`src/rtl/sw_transport_stream_if.sv`:
```
// Stream bundle for sw_transport_stream: head-of-queue word, valid and ready.
interface sw_transport_stream_if #(
  parameter int DATA_W = 8
);
  logic [DATA_W-1:0] out_data;
  logic              out_valid;
  logic              out_ready;

  modport master (output out_data, output out_valid, input out_ready);
  modport slave  (input out_data, input out_valid, output out_ready);
endinterface

```
`src/rtl/sw_transport_stream.sv`:
```
// sw_transport_stream: synchronises and debounces a switch bus, keeps codes in
// [CODE_MIN, CODE_MAX], queues them in a small FIFO and presents them on a
// valid/ready stream.
// Optional build macro: SW_TRANSPORT_PARITY_EN puts the XOR of the code bits
// into the word MSB; without it the MSB is always 0 and no parity logic exists.
module sw_transport_stream #(
  parameter int SW_W       = 4,
  parameter int DATA_W     = 8,
  parameter int CODE_MIN   = 1,
  parameter int CODE_MAX   = 8,
  parameter int DEB_CYC    = 4,
  parameter int FIFO_DEPTH = 4
) (
  input  logic                          clk,
  input  logic                          rst,
  input  logic [SW_W-1:0]               sw,
  sw_transport_stream_if.master         tx,
  output logic [SW_W-1:0]               last_code,
  output logic [7:0]                    drop_cnt,
  output logic [$clog2(FIFO_DEPTH):0]   fifo_level
);

  localparam int AW = $clog2(FIFO_DEPTH);

  logic [SW_W-1:0]   sync_q;
  logic [SW_W-1:0]   sw_s;
  logic [SW_W-1:0]   cand;
  logic [SW_W-1:0]   committed;
  logic [SW_W-1:0]   commit_code;
  logic [7:0]        stab;
  logic [7:0]        stab_nxt;
  logic              commit_evt;

  logic              push_req;
  logic              push_ok;
  logic              pop;
  logic              full;
  logic              empty;
  logic              drop;
  logic [DATA_W-1:0] word;
  logic [DATA_W-1:0] mem [FIFO_DEPTH];
  logic [AW-1:0]     wr_ptr;
  logic [AW-1:0]     rd_ptr;
  logic [AW:0]       count;

  // Two-flop synchroniser for the asynchronous switch inputs.
  always_ff @(posedge clk) begin
    // NOTE: sequential state uses non-blocking assignments so every flop
    // samples the pre-edge values, independent of statement order.
    if (rst) begin
      sync_q <= '0;
      sw_s   <= '0;
    end else begin
      sync_q <= sw;
      sw_s   <= sync_q;
    end
  end

  // Next value of the stability counter; saturates at DEB_CYC.
  always_comb begin
    // NOTE: assigning a default first keeps every path covered, so no latch.
    stab_nxt = stab;
    if (sw_s != cand)
      stab_nxt = '0;
    else if (stab < 8'(DEB_CYC))
      stab_nxt = stab + 8'd1;
  end

  // Debounce: commit the candidate once it has been stable for DEB_CYC cycles.
  always_ff @(posedge clk) begin
    if (rst) begin
      cand        <= '0;
      stab        <= '0;
      committed   <= '0;
      commit_evt  <= 1'b0;
      commit_code <= '0;
    end else begin
      commit_evt <= 1'b0;
      stab       <= stab_nxt;
      if (sw_s != cand)
        cand <= sw_s;
      if ((sw_s == cand) && (stab_nxt == 8'(DEB_CYC)) && (cand != committed)) begin
        committed   <= cand;
        commit_evt  <= 1'b1;
        commit_code <= cand;
      end
    end
  end

  assign push_req = commit_evt
                 && (commit_code >= SW_W'(CODE_MIN))
                 && (commit_code <= SW_W'(CODE_MAX));

  assign empty   = (count == '0);
  assign full    = (count == (AW+1)'(FIFO_DEPTH));
  assign pop     = !empty && tx.out_ready;
  // A pop in the same cycle frees the slot, so a full queue still accepts.
  assign push_ok = push_req && (!full || pop);
  assign drop    = push_req && full && !pop;

  // Stored word: code in the low bits, zero pad, optional parity in the MSB.
  always_comb begin
    word             = '0;
    word[SW_W-1:0]   = commit_code;
`ifdef SW_TRANSPORT_PARITY_EN
    word[DATA_W-1]   = ^commit_code;
`endif
  end

  // Queue storage write port.
  always_ff @(posedge clk) begin
    // NOTE: the storage array is deliberately not reset; the read side is
    // gated by the occupancy count, so stale entries are never visible.
    if (push_ok)
      mem[wr_ptr] <= word;
  end

  // Queue pointers, occupancy and status counters.
  always_ff @(posedge clk) begin
    if (rst) begin
      wr_ptr    <= '0;
      rd_ptr    <= '0;
      count     <= '0;
      drop_cnt  <= '0;
      last_code <= '0;
    end else begin
      if (push_ok)
        wr_ptr <= wr_ptr + AW'(1);
      if (pop)
        rd_ptr <= rd_ptr + AW'(1);
      case ({push_ok, pop})
        2'b10:   count <= count + (AW+1)'(1);
        2'b01:   count <= count - (AW+1)'(1);
        default: count <= count;
      endcase
      if (drop && (drop_cnt != 8'hFF))
        drop_cnt <= drop_cnt + 8'd1;
      if (push_req)
        last_code <= commit_code;
    end
  end

  assign tx.out_valid = !empty;
  assign tx.out_data  = empty ? '0 : mem[rd_ptr];
  assign fifo_level   = count;

endmodule

```
`src/flat_wrapper.sv`:
```
// flat-port wrapper written by rule: the top's interface ports become plain ports
module sw_transport_stream_flat 
#(
  parameter int SW_W       = 4,
  parameter int DATA_W     = 8,
  parameter int CODE_MIN   = 1,
  parameter int CODE_MAX   = 8,
  parameter int DEB_CYC    = 4,
  parameter int FIFO_DEPTH = 4
)
  (clk, rst, sw, last_code, drop_cnt, fifo_level, tx_out_data, tx_out_valid, tx_out_ready);
  sw_transport_stream_if #(.DATA_W(DATA_W)) tx_i ();
  input  logic clk;
  input  logic rst;
  input  logic [SW_W-1:0] sw;
  output logic [SW_W-1:0] last_code;
  output logic [7:0] drop_cnt;
  output logic [$clog2(FIFO_DEPTH):0] fifo_level;
  output wire logic [$bits(tx_i.out_data)-1:0] tx_out_data;
  output wire logic [$bits(tx_i.out_valid)-1:0] tx_out_valid;
  input wire logic [$bits(tx_i.out_ready)-1:0] tx_out_ready;
  assign tx_out_data = tx_i.out_data;
  assign tx_out_valid = tx_i.out_valid;
  assign tx_i.out_ready = tx_out_ready;
  sw_transport_stream #(.SW_W(SW_W), .DATA_W(DATA_W), .CODE_MIN(CODE_MIN), .CODE_MAX(CODE_MAX), .DEB_CYC(DEB_CYC), .FIFO_DEPTH(FIFO_DEPTH)) u_core (.clk(clk), .rst(rst), .sw(sw), .tx(tx_i), .last_code(last_code), .drop_cnt(drop_cnt), .fifo_level(fifo_level));
endmodule
```
`config.mk`:
```
export PLATFORM = asap7
export DESIGN_NAME = sw_transport_stream_flat
export DESIGN_NICKNAME = d
export VERILOG_FILES = /design/src/rtl/sw_transport_stream_if.sv /design/src/rtl/sw_transport_stream.sv /design/src/flat_wrapper.sv
export SDC_FILE = /design/constraint.sdc
export NUM_CORES = 1
export LEC_CHECK = 0
export BUFFER_PORTS_ARGS = -buffer_cell BUFx2_ASAP7_75t_R
export CELL_PAD_IN_SITES_DETAIL_PLACEMENT = 1
export CELL_PAD_IN_SITES_GLOBAL_PLACEMENT = 2
export CORE_MARGIN = 1.2
export CORE_UTILIZATION = 30
export CORNER = TC
export CTS_CLUSTER_DIAMETER = 40
export DETAILED_ROUTE_END_ITERATION = 16
export PLACE_DENSITY = 0.74
export SETUP_SLACK_MARGIN = 20.0
export SKIP_LAST_GASP = 1
export SLEW_MARGIN = 5
export SYNTH_ARGS = -nofsm -noshare
export SYNTH_HDL_FRONTEND = slang
export SYNTH_SLANG_ARGS = --single-unit
```
`constraint.sdc`:
```
# times in ps, capacitances in fF
create_clock -name clk -period 320 [get_ports clk]
set_clock_uncertainty 20 [all_clocks]
set_input_delay 96 -clock clk [delete_from_list [all_inputs] [get_ports clk]]
set_output_delay 96 -clock clk [all_outputs]
set_load 0.5 [all_outputs]
```
==> run metrics, run 1 <==
Num Clock Sinks=62; Pins Over Slew Limit=0; layout cell share with drive strength beyond 1=0.415; period utilisation layout=1.10; RSZ-0062 raised after global routing=true; number of global-route vias before repair=2697; Pwr per Cell Area=9280 mW/mm²; Root Driver=BUFx4; Syn Area/Cell=0.134 µm²; Area Growth Syn to Fin=17.7%; Worst EP required=204 ps; Synth top area share=0.439; Clock Latency Late Sink=62 ps; post-layout net count=357; CP endpoint=tx_out_data[3]; Worst setup EP type=output pin; synthesized-area fraction occupied by adder cells=0; Worst-Margin Slew=79.2 ps; failing checks=setup timing; cts bufs inserted=9; die width=14.1 µm; io pins=31; minimum clock period=351 ps; commonest non-fill, non-tap cell in the layout=DFFHQNx1; core area=132 µm²; Rows=42; final hold violation count=0; n_diodes=0; final setup fails=5; Max Cap Viol=0; Cell Area, Placed=45.4 µm²; share of flip-flops with an asynchronous set or reset=0; first-pass GRT wire length=1220 µm; vias post-DR=2584; Max Freq=2850 MHz; DRT iter0 DRCs=68; Worst R2R Start=u_core.fifo_level[0]; Initial DRT Pass Iterations=4; Synth cell types=30; P_leak=48.7 nW; register area share after synthesis=0.439; Post-Synthesis Cells=307; Congestion Overflow GR=0; clock buffer depth=2; DRC Markers=0; reg2reg path depth=5; top cells by area, synth=DFFHQNx1, NAND2x1, OA21x2, OA211x2, NOR2x1; largest family of logic cells by synthesized area=simple AND/OR/NAND/NOR gates; Hold WC Path Type=flip-flop to flip-flop; area share of xor/xnor cells in the synthesized design=0.0634; R2R Path End=u_core.drop_cnt[7]; Syn Std Cell Area=41.1 µm²; predominant post-synthesis flop cell=DFFHQNx1; drt total wl=731 µm; starting density of the core=0.311; critical path type=flip-flop to output pin; #FFs+latches synth=62; clock-pin slew on the worst setup and hold paths=21 ps; Die ar.=199 µm²; Synth warnings=1; htree depth=3; CP max FO=16; final RePlAce weighted congestion=0.510; DP HPWL=532 µm; hold buffer count at CTS=0; die height=14.1 µm; r2r setup slk=23 ps; final worst slack=-30.9 ps; Slew headroom=0.753; peak supply drop=0.00190 V; post-synthesis compound-gate area fraction=0.150; post-synth top area cell=DFFHQNx1; pre-CTS setup slack=-2.41 ps; largest net degree at the start of global routing=17; CTS tree=built; design area=48.4 µm²; outcome=finished, violations left; crit path DAT=235 ps; Via density=5.90; port bufs=26; most frequent cells in the layout=DFFHQNx1, NAND2x1, INVx1; post-route ant nets=0; gr usage total=0.0476; simple-gate portion of the synthesized area=0.267; routed len/inst=1.67 µm; crit path launch type=flip-flop
routing by layer:
layer	GRT usage	up-vias	routed length [µm]
M4	0.0214	23	47
M6	0	0	3
M3	0.0910	78	337
M1	-	1095	-
M7	0	-	0
M5	0.0147	3	19
M2	0.106	1385	323
cell type report:
| class | instances | area (µm²) |
|---|---|---|
| fill | 763 | 83.8 |
| multi-input combinational | 189 | 20.1 |
| sequential | 62 | 18.1 |
| timing repair buffer | 47 | 3.86 |
| tap | 84 | 2.45 |
| clock buffer | 14 | 1.91 |
| inverter | 37 | 1.74 |
| tie | 4 | 0.175 |
| clock inverter | 1 | 0.0729 |
cell usage after synthesis (2+ instances only):
cell type / count
NOR3x1: 2
BUFx6f: 2
OR3x1: 5
AND4x1: 8
OR5x1: 6
NAND2x1: 35
OA21x2: 24
BUFx3: 3
AO21x1: 6
BUFx2: 14
OAI21x1: 3
DFFHQNx1: 62
OR4x1: 6
AND5x1: 3
AND3x1: 7
OR2x2: 3
AND3x2: 3
XNOR2x2: 13
INVx1: 35
OA211x2: 19
AOI21x1: 2
NOR2x1: 24
AND2x2: 11
XNOR2x1: 3
NAND3x1: 2
INVx4: 2
what timing repair did:
| item | CTS | global route |
|---|---|---|
| pin swaps | 0 | 1 |
| cloned | 0 | 1 |
| gates resized for setup | 11 | 3 |
| setup buffers | 4 | 1 |
| endpoints found under the setup margin | 10 | 24 |
stage by stage:
| stage | hold slack (ps) | util | setup TNS (ps) | total power, mW | cells |
|---|---|---|---|---|---|
| 6_report | 29.2 | 0.366 | -126 | 0.450 | 438 |
| 5_1_grt | 27.7 | 0.366 | -168 | 0.462 | 438 |
| 4_1_cts | 29.6 | 0.364 | -132 | 0.452 | 436 |
| 2_1_floorplan | 28.9 | - | 0 | 0.259 | 310 |
| 3_5_place_dp | 29.6 | 0.344 | -4.86 | 0.262 | 417 |
| 3_3_place_gp | 28.8 | 0.344 | -1.74 | 0.262 | 417 |
power by group:
part / internal [mW] / switching [mW]
clock network: 0.113 / 0.0841
registers: 0.231 / 0.00223
logic: 0.00926 / 0.0104
total: 0.353 / 0.0967
critical path, cell delays in order, from the launching register on:
cell	delay, ps
DFFHQNx1	56
BUFx6f	28
NAND2x1	10
OA211x2	36
OA21x2	24
BUFx2	18
cell families after synthesis:
family,after synthesis
AO/OA/AOI/OAI,56
other,1
AND/OR/NAND/NOR,116
XOR/XNOR,16
buffers and inverters,56
flip-flops,62
registers in the layout, indices dropped and copies added, names as in the netlist, named ones only:
signal,flops
u_core.last_code,4
u_core.rd_ptr,2
u_core.commit_code,4
u_core.commit_evt,1
u_core.drop_cnt,8
u_core.sw_s,4
u_core.fifo_level,3
u_core.cand,4
u_core.sync_q,4
u_core.stab,8
u_core.mem,16
u_core.wr_ptr,2
worst min-delay path by stage:
stage,startpoint,endpoint,cells past startpoint
after floorplan,u_core.sync_q[0],u_core.sw_s[0],1
after global placement,u_core.sync_q[3],u_core.sw_s[3],1
after detailed placement,u_core.sync_q[3],u_core.sw_s[3],1
after CTS,u_core.sync_q[3],u_core.sw_s[3],1
after global routing,sw[0],u_core.sync_q[0],2
final,u_core.sync_q[3],u_core.sw_s[3],1
Power figures use the tool's default switching activity.
==> run 2, diff against run 1 <==
==> constraint.sdc (replaced) <==
# times in ps, capacitances in fF
create_clock -name clk -period 320 [get_ports clk]
set_clock_uncertainty 20 [all_clocks]
set_input_delay 32 -clock clk [delete_from_list [all_inputs] [get_ports clk]]
set_output_delay 32 -clock clk [all_outputs]
set_load 0.5 [all_outputs]
==> run 2 against run 1 <==
The flow now finishes without violations. Clock power decreased by 12%. Design area decreased by 0.87%. Cell count up 0.91%. Clock-buffer cell count stayed put. Power fell by 4.9%. Hold slack lost 21 ps. Critical path depth did not move. Non-clock buffer count rose by 4. Setup slack gained 63 ps. Sequential cell count unchanged. Highest routed layer is now M5.
==> run metrics, run 2 (synthesized netlist as in run 1, its figures left out) <==
outcome=finished, final reports clean (was finished, violations left); Worst R2R Start=u_core.commit_code[0] (was u_core.fifo_level[0]); Initial DRT Pass Iterations=3 (was 4); port bufs=26 (unchanged); gr usage total=0.0477 (was 0.0476); routed len/inst=1.60 µm (was 1.67 µm); M2 usage=0.103 (was 0.106); CTS tree=built (unchanged); global routing usage on M3=0.0915 (was 0.0910); Max Cap Viol=0 (unchanged); sequential group share of total power=0.545 (was 0.519); RSZ-0062 raised after global routing=false (was true); Sw Pwr=0.0955 mW (was 0.0967 mW); critical path type=flip-flop to flip-flop (was flip-flop to output pin); Root Driver=BUFx4 (unchanged); clock buffer depth=2 (unchanged); DP HPWL=527 µm (was 532 µm); Die ar.=199 µm² (unchanged); WL M2=316 µm (was 323 µm); Area Growth Syn to Fin=16.7% (was 17.7%); Worst setup EP type=flip-flop (was output pin); die height=14.1 µm (unchanged); Max Freq=3470 MHz (was 2850 MHz); wire length on M3=332 µm (was 337 µm); GR Util M4=0.0198 (was 0.0214); final RePlAce weighted congestion=0.514 (was 0.510); most frequent cells in the layout=DFFHQNx1, BUFx2, INVx1, NAND2x1 (was DFFHQNx1, NAND2x1, INVx1); Slew headroom=0.630 (was 0.753); hold path start=tx_out_ready (was u_core.sync_q[3]); post-layout net count=360 (was 357); largest net degree at the start of global routing=19 (was 17); Clock Latency Late Sink=61 ps (was 62 ps); clock-pin slew on the worst setup and hold paths=21 ps (about the same); cts bufs inserted=9 (unchanged); post-route ant nets=0 (unchanged); final hold violation count=0 (unchanged); crit path launch type=flip-flop (unchanged); peak supply drop=0.00200 V (was 0.00190 V); final setup fails=0 (was 5); global routing's busiest layer=M2 (unchanged); Via density=5.89 (was 5.90); Pwr per Cell Area=8910 mW/mm² (was 9280 mW/mm²); DRT iter0 DRCs=60 (was 68); Num Clock Sinks=62 (unchanged); core area=132 µm² (unchanged); M4 routed WL=38 µm (was 47 µm); P_leak=46.9 nW (was 48.7 nW); Top reg by flops=u_core.mem (unchanged); Worst EP required=349 ps (was 204 ps); CP max FO=12 (was 16); n_diodes=0 (unchanged); layout cell share with drive strength beyond 1=0.411 (was 0.415); Worst-Margin Slew=118 ps (was 79.2 ps); Hold WC Path Type=input pin to flip-flop (was flip-flop to flip-flop); Congestion Overflow GR=0 (unchanged); CP startpoint=u_core.commit_code[0]; period utilisation layout=0.901 (was 1.10); final worst slack=31.8 ps (was -30.9 ps); io pins=31 (unchanged); starting density of the core=0.311 (unchanged); sw frac=0.224 (was 0.215); commonest non-fill, non-tap cell in the layout=DFFHQNx1 (unchanged); power share of the clock group=0.405 (was 0.438); Rows=42 (unchanged); Pint=0.332 mW (was 0.353 mW); die width=14.1 µm (unchanged); pre-CTS setup slack=25.9 ps (was -2.41 ps); DRC Markers=0 (unchanged); setup_tns=0 ps (was -126 ps); htree depth=3 (unchanged); Largest regs=u_core.mem (16), u_core.drop_cnt (8), u_core.stab (8) (unchanged); Power Total=0.427 mW (was 0.450 mW); number of global-route vias before repair=2635 (was 2697); crit path DAT=317 ps (was 235 ps); vias post-DR=2602 (was 2584); Post CTS Setup Buffer Count=0 (was 4); max FFs per register=16 (unchanged); fillcell total=775 (was 763); drt total wl=709 µm (was 731 µm); first-pass GRT wire length=1200 µm (was 1220 µm); Pins Over Slew Limit=0 (unchanged); minimum clock period=288 ps (was 351 ps); combinational power share=0.049 (was 0.044)
-- run 2: cell types whose count changed in the layout (fill, tap and decap cells not counted), sizes merged --
cell and delta:
BUF +4, INV +1, XNOR2 -1
-- run 2: worst paths after layout --
| check | end | slack [ps] | depth (start not counted) |
|---|---|---|---|
| worst max-delay path | u_core.mem[0][3] | 32 | 5 |
| worst min-delay path | u_core.rd_ptr[0] | 9 | 4 |
| worst max register to register | u_core.mem[0][3] | 32 | 5 |
| worst min register to register | u_core.sw_s[1] | 28 | 1 |
-- run 2: area by class of cell --
| cell class | count | area, µm² | area share |
|---|---|---|---|
| Tap cell | 84 | 2.45 | 0.0510 |
| Clock inverter | 2 | 0.146 | 0.00304 |
| Sequential cell | 62 | 18.1 | 0.377 |
| Multi-Input combinational cell | 188 | 19.9 | 0.414 |
| Inverter | 37 | 1.71 | 0.0355 |
| Clock buffer | 14 | 1.59 | 0.0331 |
| Timing Repair Buffer | 51 | 3.95 | 0.0823 |
| Tie cell | 4 | 0.175 | 0.00365 |
-- run 2: critical path, cell delays in order, from the launching register on --
cell and delay, ps:
DFFHQNx1 57, AND3x2 37, XNOR2x1 33, OR5x1 82, NAND2x1 22, OA21x2 24
-- run 2: power by group through the flow --
stage / registers (mW) / clock network (mW) / logic (mW)
final: 0.233 / 0.173 / 0.0210
after global routing: 0.233 / 0.185 / 0.0225
after CTS: 0.233 / 0.176 / 0.0211
after detailed placement: 0.243 / 0 / 0.0185
after global placement: 0.243 / 0 / 0.0184
after floorplan: 0.242 / 0 / 0.0165
-- run 2: timing repair --
item / CTS / global route
resized for setup: 1 / 5
endpoints found under the hold margin: 14 / 0
hold buffers: 13 / 0
setup endpoints to repair: 4 / 9
gates cloned: 0 / 0
-- run 2: routing by layer --
metal / vias up / part of all wire
M7: - / 0
M5: 0 / 0.031
M6: 0 / 0
M2: 1410 / 0.45
M4: 26 / 0.054
M3: 62 / 0.47
M1: 1104 / -
-- run 2: per-stage QoR --
step	utilization	cell area, µm²	cells	hold slack, ps
2_1_floorplan	-	41.3	310	9.16
3_3_place_gp	0.341	45.1	413	29.2
3_5_place_dp	0.341	45.1	413	29.5
4_1_cts	0.362	47.9	442	5.51
5_1_grt	0.363	48.0	442	6.23
6_report	0.363	48.0	442	8.68
